$ cat src/rtl/ritc_align_pkg.sv
// Shared definitions for the RITC auto-alignment bus master.
// Register map, field positions, FSM states and bus word builders.
package ritc_align_pkg;

  localparam logic [3:0] DPTRAINING = 4'd2;
  localparam logic [3:0] DPIDELAY   = 4'd4;

  localparam int TRAIN_DISABLE = 31;
  localparam int BITSLIP       = 30;
  localparam int SEL_LSB       = 16;
  localparam int LOAD          = 31;

  localparam int NUM_CH   = 6;
  localparam int NUM_BIT  = 12;
  localparam int NUM_BITS = NUM_CH * NUM_BIT;

  typedef enum logic [3:0] {
    S_IDLE,
    S_SEL,
    S_SET_DLY,
    S_SETTLE,
    S_READ,
    S_EVAL,
    S_CENTER,
    S_SETTLE2,
    S_READ2,
    S_CHECK,
    S_NEXT,
    S_FINISH
  } state_e;

  // True when pat is any circular rotation of train.
  function automatic logic is_rotation(
    input logic [7:0] pat,
    input logic [7:0] train
  );
    logic       hit;
    logic [7:0] rot;
    hit = 1'b0;
    rot = train;
    for (int i = 0; i < 8; i++) begin
      if (pat == rot) hit = 1'b1;
      rot = {rot[6:0], rot[7]};
    end
    return hit;
  endfunction

  function automatic logic [31:0] train_word(
    input logic       dis,
    input logic       slip,
    input logic [6:0] sel
  );
    logic [31:0] w;
    w = '0;
    w[TRAIN_DISABLE] = dis;
    w[BITSLIP] = slip;
    w[SEL_LSB +: 7] = sel;
    return w;
  endfunction

  function automatic logic [31:0] idelay_word(
    input logic [6:0] sel,
    input logic [4:0] dly
  );
    logic [31:0] w;
    w = '0;
    w[LOAD] = 1'b1;
    w[SEL_LSB +: 7] = sel;
    w[4:0] = dly;
    return w;
  endfunction

endpackage

$ cat src/rtl/ritc_auto_align_ritc_eye_tracker.sv
// Longest-passing-run tracker over a 32-tap IDELAY sweep.
// Ties keep the earliest run; runs never wrap from tap 31 to 0.
module ritc_eye_tracker (
  input  logic       clk_i,
  input  logic       rst_i,
  input  logic       clr_i,
  input  logic       en_i,
  input  logic [4:0] tap_i,
  input  logic       pass_i,
  output logic [4:0] best_start_o,
  output logic [5:0] best_len_o
);

  logic [4:0] cur_start_q;
  logic [5:0] cur_len_q;
  logic [4:0] best_start_q;
  logic [5:0] best_len_q;
  logic [4:0] run_start_d;
  logic [5:0] run_len_d;

  // Extend the current run with this tap, or start one here.
  always_comb begin
    run_start_d = (cur_len_q == 6'd0) ? tap_i : cur_start_q;
    run_len_d   = cur_len_q + 6'd1;
  end

  // Update the current run and promote it when strictly longer.
  always_ff @(posedge clk_i or posedge rst_i) begin
    if (rst_i) begin
      cur_start_q  <= '0;
      cur_len_q    <= '0;
      best_start_q <= '0;
      best_len_q   <= '0;
    end else if (clr_i) begin
      cur_start_q  <= '0;
      cur_len_q    <= '0;
      best_start_q <= '0;
      best_len_q   <= '0;
    end else if (en_i) begin
      if (pass_i) begin
        cur_start_q <= run_start_d;
        cur_len_q   <= run_len_d;
        if (run_len_d > best_len_q) begin
          best_start_q <= run_start_d;
          best_len_q   <= run_len_d;
        end
      end else begin
        cur_len_q <= '0;
      end
    end
  end

  assign best_start_o = best_start_q;
  assign best_len_o   = best_len_q;

endmodule

$ cat src/rtl/ritc_auto_align.sv
// Trains all 72 RITC data bits: IDELAY eye sweep, centre load, bitslip.
// Optional eye-width log enabled by defining RITC_ALIGN_EYE_LOG_EN.
module ritc_auto_align
  import ritc_align_pkg::*;
#(
  parameter logic [7:0] TRAIN_PATTERN = 8'hA6,
  parameter int         SETTLE_CYCLES = 64,
  parameter int         MIN_EYE       = 4,
  parameter int         MAX_BITSLIP   = 8
) (
  input  logic        user_clk_i,
  input  logic        rst_i,
  input  logic        start_i,
  output logic        dp_sel_o,
  output logic        dp_wr_o,
  output logic [3:0]  dp_addr_o,
  output logic [31:0] dp_dat_o,
  input  logic [31:0] dp_dat_i,
  output logic        busy_o,
  output logic        done_o,
  output logic [6:0]  cur_bit_o,
  output logic [71:0] fail_map_o,
  input  logic [6:0]  eye_addr_i,
  output logic [5:0]  eye_width_o
);

  localparam logic [15:0] SETTLE_LAST = 16'(SETTLE_CYCLES);

  state_e      state_q;
  logic        dp_sel_q;
  logic        dp_wr_q;
  logic [3:0]  dp_addr_q;
  logic [31:0] dp_dat_q;
  logic        busy_q;
  logic        done_q;
  logic [2:0]  ch_q;
  logic [3:0]  bit_q;
  logic [6:0]  idx_q;
  logic [71:0] fail_q;
  logic [4:0]  tap_q;
  logic [15:0] cnt_q;
  logic [3:0]  slip_q;
  logic [7:0]  pat_q;

  logic [6:0]  sel;
  logic        pass_d;
  logic [4:0]  best_start;
  logic [5:0]  best_len;
  logic [4:0]  center_d;
  logic        unused_dat;

  assign sel        = {ch_q, bit_q};
  assign pass_d     = is_rotation(pat_q, TRAIN_PATTERN);
  assign center_d   = best_start + best_len[5:1];
  assign unused_dat = ^dp_dat_i[31:8];

  ritc_eye_tracker u_eye (
    .clk_i        (user_clk_i),
    .rst_i        (rst_i),
    .clr_i        (state_q == S_SEL),
    .en_i         (state_q == S_EVAL),
    .tap_i        (tap_q),
    .pass_i       (pass_d),
    .best_start_o (best_start),
    .best_len_o   (best_len)
  );

  // Alignment FSM; each bus access is issued here and shows next cycle.
  always_ff @(posedge user_clk_i or posedge rst_i) begin
    if (rst_i) begin
      state_q   <= S_IDLE;
      dp_sel_q  <= 1'b0;
      dp_wr_q   <= 1'b0;
      dp_addr_q <= '0;
      dp_dat_q  <= '0;
      busy_q    <= 1'b0;
      done_q    <= 1'b0;
      ch_q      <= '0;
      bit_q     <= '0;
      idx_q     <= '0;
      fail_q    <= '0;
      tap_q     <= '0;
      cnt_q     <= '0;
      slip_q    <= '0;
      pat_q     <= '0;
    end else begin
      dp_sel_q  <= 1'b0;
      dp_wr_q   <= 1'b0;
      dp_addr_q <= '0;
      dp_dat_q  <= '0;
      done_q    <= 1'b0;
      unique case (state_q)
        S_IDLE: begin
          if (start_i) begin
            fail_q  <= '0;
            busy_q  <= 1'b1;
            ch_q    <= '0;
            bit_q   <= '0;
            idx_q   <= '0;
            state_q <= S_SEL;
          end
        end
        S_SEL: begin
          dp_sel_q  <= 1'b1;
          dp_wr_q   <= 1'b1;
          dp_addr_q <= DPTRAINING;
          dp_dat_q  <= train_word(1'b0, 1'b0, sel);
          tap_q     <= '0;
          state_q   <= S_SET_DLY;
        end
        S_SET_DLY: begin
          // Leave an idle bus cycle after the select write.
          if (!dp_sel_q) begin
            dp_sel_q  <= 1'b1;
            dp_wr_q   <= 1'b1;
            dp_addr_q <= DPIDELAY;
            dp_dat_q  <= idelay_word(sel, tap_q);
            cnt_q     <= '0;
            state_q   <= S_SETTLE;
          end
        end
        S_SETTLE, S_SETTLE2: begin
          if (cnt_q == SETTLE_LAST) begin
            dp_sel_q  <= 1'b1;
            dp_addr_q <= DPTRAINING;
            state_q   <= (state_q == S_SETTLE) ? S_READ : S_READ2;
          end else begin
            cnt_q <= cnt_q + 16'd1;
          end
        end
        S_READ: begin
          pat_q   <= dp_dat_i[7:0];
          state_q <= S_EVAL;
        end
        S_EVAL: begin
          if (tap_q != 5'd31) begin
            tap_q   <= tap_q + 5'd1;
            state_q <= S_SET_DLY;
          end else begin
            state_q <= S_CENTER;
          end
        end
        S_CENTER: begin
          dp_sel_q  <= 1'b1;
          dp_wr_q   <= 1'b1;
          dp_addr_q <= DPIDELAY;
          if (best_len < 6'(MIN_EYE)) begin
            fail_q[idx_q] <= 1'b1;
            dp_dat_q      <= idelay_word(sel, 5'd0);
            state_q       <= S_NEXT;
          end else begin
            dp_dat_q <= idelay_word(sel, center_d);
            slip_q   <= '0;
            cnt_q    <= '0;
            state_q  <= S_SETTLE2;
          end
        end
        S_READ2: begin
          pat_q   <= dp_dat_i[7:0];
          state_q <= S_CHECK;
        end
        S_CHECK: begin
          if (pat_q == TRAIN_PATTERN) begin
            state_q <= S_NEXT;
          end else if (slip_q == 4'(MAX_BITSLIP)) begin
            fail_q[idx_q] <= 1'b1;
            state_q       <= S_NEXT;
          end else begin
            dp_sel_q  <= 1'b1;
            dp_wr_q   <= 1'b1;
            dp_addr_q <= DPTRAINING;
            dp_dat_q  <= train_word(1'b0, 1'b1, sel);
            slip_q    <= slip_q + 4'd1;
            cnt_q     <= '0;
            state_q   <= S_SETTLE2;
          end
        end
        S_NEXT: begin
          idx_q <= idx_q + 7'd1;
          if (bit_q == 4'(NUM_BIT - 1)) begin
            if (ch_q == 3'(NUM_CH - 1)) begin
              state_q <= S_FINISH;
            end else begin
              ch_q    <= ch_q + 3'd1;
              bit_q   <= '0;
              state_q <= S_SEL;
            end
          end else begin
            bit_q   <= bit_q + 4'd1;
            state_q <= S_SEL;
          end
        end
        S_FINISH: begin
          dp_sel_q  <= 1'b1;
          dp_wr_q   <= 1'b1;
          dp_addr_q <= DPTRAINING;
          dp_dat_q  <= train_word(1'b1, 1'b0, sel);
          done_q    <= 1'b1;
          busy_q    <= 1'b0;
          state_q   <= S_IDLE;
        end
        default: state_q <= S_IDLE;
      endcase
    end
  end

  assign dp_sel_o   = dp_sel_q;
  assign dp_wr_o    = dp_wr_q;
  assign dp_addr_o  = dp_addr_q;
  assign dp_dat_o   = dp_dat_q;
  assign busy_o     = busy_q;
  assign done_o     = done_q;
  assign cur_bit_o  = sel;
  assign fail_map_o = fail_q;

`ifdef RITC_ALIGN_EYE_LOG_EN
  logic [5:0] eye_q [NUM_BITS];
  logic [5:0] eye_rd_q;
  logic [6:0] ea_idx;
  logic       ea_ok;

  assign ea_idx = 7'(eye_addr_i[6:4]) * 7'd12 + 7'(eye_addr_i[3:0]);
  assign ea_ok  = (eye_addr_i[6:4] < 3'(NUM_CH)) &&
                  (eye_addr_i[3:0] < 4'(NUM_BIT));

  // Log best run length per bit and serve registered reads.
  always_ff @(posedge user_clk_i or posedge rst_i) begin
    if (rst_i) begin
      for (int i = 0; i < NUM_BITS; i++) eye_q[i] <= '0;
      eye_rd_q <= '0;
    end else begin
      if (state_q == S_IDLE && start_i) begin
        for (int i = 0; i < NUM_BITS; i++) eye_q[i] <= '0;
      end else if (state_q == S_CENTER) begin
        eye_q[idx_q] <= best_len;
      end
      eye_rd_q <= ea_ok ? eye_q[ea_idx] : 6'd0;
    end
  end

  assign eye_width_o = eye_rd_q;
`else
  logic unused_eye;
  assign unused_eye  = ^eye_addr_i;
  assign eye_width_o = '0;
`endif

endmodule

$ cat config.mk
export PLATFORM = asap7
export DESIGN_NAME = ritc_auto_align
export DESIGN_NICKNAME = d
export VERILOG_FILES = /design/src/rtl/ritc_align_pkg.sv /design/src/rtl/ritc_auto_align_ritc_eye_tracker.sv /design/src/rtl/ritc_auto_align.sv
export SDC_FILE = /design/constraint.sdc
export NUM_CORES = 1
export LEC_CHECK = 0
export ABC_AREA = 1
export BUFFER_PORTS_ARGS = -buffer_cell BUFx2_ASAP7_75t_R
export CORE_MARGIN = 1
export CORE_UTILIZATION = 50
export CORNER = BC
export CTS_CLUSTER_SIZE = 30
export DETAILED_ROUTE_END_ITERATION = 10
export PLACE_DENSITY_LB_ADDON = 0.12
export SLEW_MARGIN = 0
export SYNTH_ARGS = -nofsm -noshare
export SYNTH_HDL_FRONTEND = slang
export SYNTH_HIERARCHICAL = 1
export SYNTH_MINIMUM_KEEP_SIZE = 0
export SYNTH_SLANG_ARGS = --single-unit
$ cat constraint.sdc
# times in ps, capacitances in fF
create_clock -name user_clk_i -period 280 [get_ports user_clk_i]
set_input_delay 14 -clock user_clk_i [delete_from_list [all_inputs] [get_ports user_clk_i]]
set_output_delay 14 -clock user_clk_i [all_outputs]
set_load 5 [all_outputs]
==> impl_metrics.json, run 1 <==
{
  "holdCritStartpoint": "start_i",
  "critical_path.endpoint_type": "flop",
  "clkSlewWorstSetupHoldPaths_ps": 14,
  "r2r-start": "state_q[3]$_DFFE_PP0P_",
  "worst_path_arrival_time_ps": 446,
  "drt_first_iter_violations": 256,
  "drcViolationCount": 0,
  "period_minus_slack_ps": 390,
  "crit_path_max_fanout": 72,
  "worst_path_largest_cell_delay_ps": 69,
  "worst_path_top_cell_family_by_delay": "simple AND/OR/NAND/NOR gates",
  "effective_utilization_at_floorplan": 0.508,
  "grt_start_max_net_pins": 73,
  "busiest_layer": "M2",
  "io_pins": 167,
  "routed_via_density": 6.67,
  "clk_sink_count": 165,
  "critical_path_required_ps": 336,
  "setup-tns-final_ps": -4491,
  "gr-usage-m2": 0.223,
  "netlist_area_sq_um": 173,
  "postRouteAntennaNets": 0,
  "io_buffer_count": 109,
  "fp.dieW_um": 20.6,
  "worstMarginPinSlew_ps": 358,
  "min_period_over_period": 1.39,
  "floorplan.rows": 68,
  "tritoncts": "built",
  "fraction_of_final_layout_cells_with_drive_strength_greater_than_1": 0.203,
  "finalSetupViolations": 64,
  "synthesis.area_per_instance_sq_um": 0.132,
  "area.growth.synth_to_final_pct": 14.3,
  "cp_slowest_cell": "NAND3x1",
  "worst_relative_slew_slack": -0.119,
  "worstSetupPathDepth": 9,
  "grt_overflow_total": 0,
  "critPathLaunch": "state_q[3]$_DFFE_PP0P_",
  "final_net_count": 1646,
  "timing.critical_path.cells": "INVx2, NAND2x2, NOR2x1, BUFx3, AND2x2, NOR3x2, BUFx24, NAND3x1, NAND2x1",
  "register_to_register_setup_slack_ps": -110,
  "drt-pass1-iter-count": 3,
  "grt_util_m3": 0.220,
  "grt_pass1_vias": 11100,
  "worst-r2r-cell-count": 9,
  "die_height_um": 20.6,
  "pre_cts_slack_ps": 16.0,
  "cts.path.max_buffers": 2,
  "leakagePower_nw": 108,
  "dpl_cell_area_sq_um": 188,
  "gpl.final_weighted_congestion": 0.546,
  "finish.instance_area_sq_um": 197,
  "fmaxAchievable_ghz": 2.56,
  "gr-usage-m4": 0.0185,
  "hold_viol_final": 0,
  "clock_tree.htree_level_count": 4,
  "cts_made_buffers": 17,
  "via_count": 11700,
  "holdCritPathClass": "in -> reg",
  "final_common_cell": "NAND2x1",
  "critPathKind": "reg -> reg",
  "wirelength_mm": 3.45,
  "skew_ps": 4.98,
  "start_kind": "flop",
  "grt_pass1_wl_mm": 5.53,
  "status": "finished with violations",
  "pwr_density_cell_nw_per_um2": 7010,
  "source_to_sink_clock_delay_at_the_later_pin_of_the_worst_skew_pair_ps": 65,
  "crit_path_end": "fail_map_o[43]$_DFFE_PP0P_",
  "die_ar_sq_um": 424,
  "failing_checks": "max-slew violations, negative setup slack",
  "synthesis.instances": 1312,
  "maxSlewViolCount": 23,
  "route.detailed.wl_per_inst_um": 1.97,
  "fin_ws_ps": -110,
  "power.ir.vdd_worst_mv": 4.90,
  "cts_root_buf": "BUFx4",
  "power_mw": 1.38,
  "yosys_warnings": 33,
  "final_cell_mix": "NAND2x1 (233), INVx1 (191), DFFASRHQNx1 (165), TIEHIx1 (165), BUFx2 (147)",
  "path_buf_inv": 3,
  "max_cap_violations": 0,
  "worst_r2r_endpoint": "fail_map_o[43]$_DFFE_PP0P_",
  "core_area_sq_um": 340,
  "diodes": 0,
  "global_routing_usage_summed_across_all_routing_layers": 0.0999,
  "hpwl_mm": 2.48
}
tightest hold or removal path, cell delays in order:
cell and delay [ps]:
BUFx2 10, BUFx2 12, BUFx2 13, AND3x1 17, OA21x2 18
metrics by stage:
step | std cells | hold slack [ps] | utilization
final | 1753 | 8.60 | 0.580
after detailed placement | 1677 | 30.5 | 0.552
after floorplan | 1500 | 18.9 | -
after global routing | 1753 | 4.73 | 0.580
after global placement | 1677 | 30.4 | 0.552
after CTS | 1745 | 2.21 | 0.575
report_power, final:
part | internal, mW | total, mW | switching, mW
clock network | 0.454 | 0.820 | 0.366
registers | 0.495 | 0.495 | 0
logic | 0.0114 | 0.0685 | 0.0570
total | 0.960 | 1.38 | 0.423
layout make-up:
type,instances,area [sq um]
tie,191,8.35
sequential,165,62.5
clock buffer,23,4.39
multi-input combinational,837,92.2
inverter,203,9.14
clock inverter,9,0.802
fill,1910,143
tap,136,3.97
timing repair buffer,189,15.9
registers in the layout, summed over array words and instances (netlist names), 5 cells and up:
name                count
u_eye/best_len_o        6
dp_dat_o               14
tap_q                   5
u_eye/cur_start_q       5
fail_map_o             72
u_eye/best_start_o      5
cnt_q                  16
u_eye/cur_len_q         6
pat_q                   8
idx_q                   7
worst min path at each step:
stage                           endpoint  cells after the start
global route          busy_o$_DFFE_PP0P_                      5
detailed placement  pat_q[0]$_DFFE_PP0P_                      2
finish                busy_o$_DFFE_PP0P_                      5
floorplan           pat_q[4]$_DFFE_PP0P_                      1
CTS                   busy_o$_DFFE_PP0P_                      5
global placement    pat_q[0]$_DFFE_PP0P_                      2
repair_timing:
item,CTS,global route
gates resized for setup,0,9
hold buffers,36,0
endpoints found under the setup margin,0,59
setup buffers,0,8
endpoints found under the hold margin,85,0
layer usage:
layer,vias to the layer above,part of all wire,wire [um]
M1,4522,-,-
M7,-,0,0
M4,101,0.053,182
M3,468,0.53,1840
M5,0,0.024,84
M2,6601,0.39,1340
M6,0,0,0
Note: power is estimated with default switching activity, not from simulation.
==> run 2: changes to the inputs <==
Settings changed: MAX_ROUTING_LAYER set to M5.
==> impl_metrics.json, run 2 (same netlist as run 1, synthesis figures left out) <==
{
  "crit_path_max_fanout": 37,
  "number_of_flip_flops_under_the_largest_register_name": 72,
  "cts_root_buf": "BUFx4",
  "via_count": 11700,
  "timing.critical_path.cells": "INVx2, NAND2x1, NOR2x1, NOR2x2, BUFx3, AOI21x1, NAND3x1, NAND2x1",
  "io_pins": 167,
  "finish.instance_area_sq_um": 196,
  "period_minus_slack_ps": 274,
  "start_kind": "flop",
  "fraction_of_final_layout_cells_with_drive_strength_greater_than_1": 0.197,
  "register_to_register_setup_slack_ps": 6,
  "final_cell_mix": "NAND2x1 (234), INVx1 (191), DFFASRHQNx1 (165), TIEHIx1 (165), BUFx2 (148)",
  "route.detailed.wl_per_inst_um": 1.97,
  "holdCritPathClass": "in -> async",
  "worstMarginPinSlew_ps": 142,
  "cts_made_buffers": 17,
  "die_ar_sq_um": 424,
  "r2r-start": "state_q[3]$_DFFE_PP0P_",
  "power.ir.vdd_worst_mv": 4.33,
  "final_net_count": 1642,
  "setup-tns-final_ps": 0,
  "source_to_sink_clock_delay_at_the_later_pin_of_the_worst_skew_pair_ps": 66,
  "power_mw": 1.41,
  "min_period_over_period": 0.978,
  "worst_path_arrival_time_ps": 323,
  "io_buffer_count": 109,
  "status": "complete, no violations",
  "wirelength_mm": 3.45,
  "worst-r2r-cell-count": 8,
  "grt_pass1_vias": 10900,
  "worst_path_top_cell_family_by_delay": "simple AND/OR/NAND/NOR gates",
  "rsz0062_at_grt": "no",
  "dpl_cell_area_sq_um": 188,
  "postRouteAntennaNets": 0,
  "diodes": 0,
  "hold_viol_final": 0,
  "clock_tree.htree_level_count": 4,
  "worst_path_largest_cell_delay_ps": 60,
  "hold-worst-slack_ps": 2.05,
  "worst_relative_slew_slack": 0.557,
  "floorplan.rows": 68,
  "dpl.cell_count": 1676,
  "pwr_density_cell_nw_per_um2": 7160,
  "final_common_cell": "NAND2x1",
  "leakagePower_nw": 107,
  "fp.dieW_um": 20.6,
  "area.growth.synth_to_final_pct": 13.7,
  "effective_utilization_at_floorplan": 0.508,
  "grt_pass1_wl_mm": 5.46,
  "grt_overflow_total": 0,
  "critPathKind": "reg -> reg",
  "pre_cts_slack_ps": 14.0,
  "grt_start_max_net_pins": 73,
  "tritoncts": "built",
  "fin_ws_ps": 6.13,
  "clk_sink_count": 165,
  "die_height_um": 20.6,
  "utilization": 0.577,
  "hpwl_mm": 2.44,
  "cp_slowest_cell": "DFFASRHQNx1",
  "finalSetupViolations": 0,
  "global_routing_usage_summed_across_all_routing_layers": 0.130,
  "fmaxAchievable_ghz": 3.65,
  "routed_via_density": 6.67,
  "cp_common_cell": "NAND2x1",
  "drt-pass1-iter-count": 4,
  "skew_ps": 5.70,
  "gpl.final_weighted_congestion": 0.584,
  "critical_path_required_ps": 329,
  "drcViolationCount": 0,
  "critical_path.endpoint_type": "flop",
  "drt_first_iter_violations": 161,
  "max_cap_violations": 0,
  "fin_cells": 1749,
  "maxSlewViolCount": 0,
  "cts.path.max_buffers": 2,
  "worst_r2r_endpoint": "fail_map_o[36]$_DFFE_PP0P_",
  "clkSlewWorstSetupHoldPaths_ps": 15,
  "core_area_sq_um": 340,
  "path_buf_inv": 2
}
run 2: cell types whose count changed in the layout (fill, tap and decap cells not counted), sizes merged:
cell,change
BUF,-3
INV,-2
CKINVDC,+1
run 2: timing repair:
item / 4_1_cts / 5_1_grt
hold endpoints to repair: 66 / 0
setup buffers: 0 / 3
resized for setup: 0 / 2
endpoints found under the setup margin: 0 / 36
hold buffers: 38 / 0
run 2: how the worst max path moves through the flow:
stage                                                  to  cells after the start  slack (ps)                           start
after floorplan           u_eye/best_len_o[2]$_DFFE_PP0P_                     11          39  u_eye/cur_len_q[1]$_DFFE_PP0P_
after global placement         fail_map_o[45]$_DFFE_PP0P_                      9          15          state_q[3]$_DFFE_PP0P_
after detailed placement       fail_map_o[45]$_DFFE_PP0P_                      9          14          state_q[3]$_DFFE_PP0P_
after CTS                      fail_map_o[45]$_DFFE_PP0P_                      9           6          state_q[3]$_DFFE_PP0P_
after global routing           fail_map_o[27]$_DFFE_PP0P_                      8         0.5          state_q[3]$_DFFE_PP0P_
final                          fail_map_o[36]$_DFFE_PP0P_                      8           6          state_q[3]$_DFFE_PP0P_
run 2: area by class of cell:
type	instances	area, sq um
well taps	136	3.97
flip-flops and latches	165	62.5
clock buffers	24	4.67
inverters	203	9.16
multi-input cells	837	91.2
tie cells	191	8.35
clock inverters	8	0.919
fillers	1882	144
repair buffers	185	15.6
run 2: worst reg2reg max path, delay by kind of cell (launching register included):
family          cells  stage delay [ps]
flops               1               60
compound gates      1               46
simple gates        5               81
buf+inv             2               71
run 2: power by group:
| group | internal, mW | switching [mW] | total (mW) |
|---|---|---|---|
| Clock | 0.480 | 0.363 | 0.843 |
| Combinational | 0.0109 | 0.0568 | 0.0678 |
| Sequential | 0.495 | 0 | 0.495 |
run 2: metal layers:
metal	track usage	share of wire	routed length, um
M3	0.215	0.53	1830
M5	0.0241	0.024	83
M6	-	0	0
M2	0.225	0.39	1350
M4	0.0181	0.056	193
M7	-	0	0
==> run 3: changes to the inputs <==
Settings changed: CTS_CLUSTER_DIAMETER set to 30, REMOVE_ABC_BUFFERS set to 1.
==> impl_metrics.json, run 3 (same netlist as run 1, synthesis figures left out) <==
{
  "io_buffer_count": 109,
  "total_length_of_routed_m4_wires_um": 194,
  "min_period_over_period": 1.01,
  "worstMarginPinSlew_ps": 181,
  "io_pins": 167,
  "power_report.internal_total_mw": 0.963,
  "clkSlewWorstSetupHoldPaths_ps": 15,
  "cts_root_buf": "BUFx4",
  "grt_pass1_wl_mm": 5.53,
  "hold_viol_final": 0,
  "source_to_sink_clock_delay_at_the_later_pin_of_the_worst_skew_pair_ps": 65,
  "fraction_of_final_layout_cells_with_drive_strength_greater_than_1": 0.201,
  "nFillCells": 1919,
  "worst_path_arrival_time_ps": 330,
  "critical_path.endpoint_type": "flop",
  "power_mw": 1.39,
  "rsz0062_at_grt": "no",
  "drcViolationCount": 0,
  "timing.critical_path.cells": "INVx2, NAND2x1, NOR2x1, NOR2x2, BUFx24, AOI21x1, NAND3x1, NAND2x1",
  "area.growth.synth_to_final_pct": 14.2,
  "drt-m2-wl_mm": 1.34,
  "cp_slowest_cell": "DFFASRHQNx1",
  "clock_tree.htree_level_count": 4,
  "pwr-share-seq": 0.357,
  "grt_overflow_total": 0,
  "clk_sink_count": 165,
  "status": "finished with violations",
  "crit_path_max_fanout": 72,
  "period_minus_slack_ps": 282,
  "finalSetupViolations": 5,
  "critPathKind": "reg -> reg",
  "drt-pass1-iter-count": 4,
  "setup-tns-final_ps": -6.83,
  "grt_start_max_net_pins": 73,
  "global_routing_usage_summed_across_all_routing_layers": 0.130,
  "wirelength_mm": 3.43,
  "drt_first_iter_violations": 174,
  "sequential_cell_area_sq_um": 62.5,
  "critical_path_required_ps": 329,
  "power.combinational.fraction": 0.049,
  "power.ir.vdd_worst_mv": 4.34,
  "die_height_um": 20.6,
  "power.share.clock": 0.594,
  "total_switching_power_mw": 0.423,
  "grt_pass1_vias": 11000,
  "number_of_flip_flops_under_the_largest_register_name": 72,
  "core_area_sq_um": 340,
  "utilization": 0.580,
  "gpl.final_weighted_congestion": 0.600,
  "wl_m3_mm": 1.80,
  "final_cell_mix": "NAND2x1 (234), INVx1 (191), DFFASRHQNx1 (165), TIEHIx1 (165), BUFx2 (148)",
  "cp_common_cell": "NAND2x1",
  "postRouteAntennaNets": 0,
  "start_kind": "flop",
  "hold-worst-slack_ps": 6.45,
  "leakagePower_nw": 108,
  "worst_path_largest_cell_delay_ps": 51,
  "tritoncts": "built",
  "die_ar_sq_um": 424,
  "power_switching_share": 0.305,
  "max_cap_violations": 0,
  "final_common_cell": "NAND2x1",
  "diodes": 0,
  "floorplan.rows": 68,
  "skew_ps": 4.73,
  "routed_via_density": 6.73,
  "worst_relative_slew_slack": 0.435,
  "cts.path.max_buffers": 2,
  "pwr_density_cell_nw_per_um2": 7030,
  "multi_input_comb_area_sq_um": 91.2,
  "fmaxAchievable_ghz": 3.55,
  "final_net_count": 1652,
  "route.detailed.wl_per_inst_um": 1.95,
  "holdCritPathClass": "in -> reg",
  "cts_made_buffers": 17,
  "failing_checks": "negative setup slack",
  "maxSlewViolCount": 0,
  "hpwl_mm": 2.46,
  "via_count": 11800,
  "fin_ws_ps": -1.84,
  "effective_utilization_at_floorplan": 0.508,
  "fp.dieW_um": 20.6
}
[run 3: changes by cell type in the layout (fill, tap and decap cells not counted), sizes merged]
cell	change
BUF	+9
INV	+1
[run 3: area by class of cell]
type / instances / share of cell area
Tie cell: 191 / 0.0424
Timing Repair Buffer: 195 / 0.0839
Multi-Input combinational cell: 837 / 0.463
Clock inverter: 9 / 0.00503
Clock buffer: 23 / 0.0225
Tap cell: 136 / 0.0201
Sequential cell: 165 / 0.317
Inverter: 203 / 0.0464
[run 3: per-stage QoR]
stage / worst slack (ps) / std cells / instance area (sq um)
2_1_floorplan: -978 / 1396 / 171
3_3_place_gp: 21.0 / 1682 / 188
3_5_place_dp: 19.1 / 1682 / 188
4_1_cts: 14.7 / 1752 / 197
5_1_grt: 1.33 / 1759 / 197
6_report: -1.84 / 1759 / 197
[run 3: repair_timing]
item                                    in CTS  in global routing
setup buffers                                0                  7
resized for setup                            0                  1
endpoints found under the setup margin       0                 31
hold buffers                                38                  0
hold endpoints to repair                    68                  0
[run 3: per-layer routing]
metal,track usage,up-vias,share of wire
M1,-,4538,-
M2,0.227,6699,0.39
M3,0.213,507,0.53
M4,0.0219,100,0.057
M5,0.0214,0,0.024
M6,-,0,0
M7,-,-,0
[run 3: path summary, 6_finish.rpt]
path | slack (ps) | cells past startpoint | startpoint | endpoint
setup / recovery | -2 | 8 | state_q[3]$_DFFE_PP0P_ | fail_map_o[63]$_DFFE_PP0P_
hold / removal | 6 | 5 | start_i | state_q[1]$_DFFE_PP0P_
setup reg to reg | -2 | 8 | state_q[3]$_DFFE_PP0P_ | fail_map_o[63]$_DFFE_PP0P_
hold reg to reg | 38 | 1 | u_eye/best_start_o[4]$_DFFE_PP0P_ | u_eye/best_start_o[4]$_DFFE_PP0P_
max in group asynchronous | 213 | 6 | rst_i | fail_map_o[40]$_DFFE_PP0P_
min in group asynchronous | 10 | 6 | rst_i | slip_q[1]$_DFFE_PP0P_
[run 3: power by group through the flow]
stage / combinational (mW) / sequential (mW) / clock (mW)
3_3_place_gp: 0.0582 / 0.507 / 0
2_1_floorplan: 0.0484 / 0.508 / 0
3_5_place_dp: 0.0582 / 0.507 / 0
4_1_cts: 0.0675 / 0.495 / 0.835
6_report: 0.0684 / 0.494 / 0.823
5_1_grt: 0.0735 / 0.494 / 0.862
[run 3: worst max-delay path, delay by kind of cell, from the launching register on]
kind	cells	cell delay (ps)
and+or+nand+nor	5	80
buffers and inverters	2	44
DFF	1	51
AOI/OAI and AO/OA	1	32
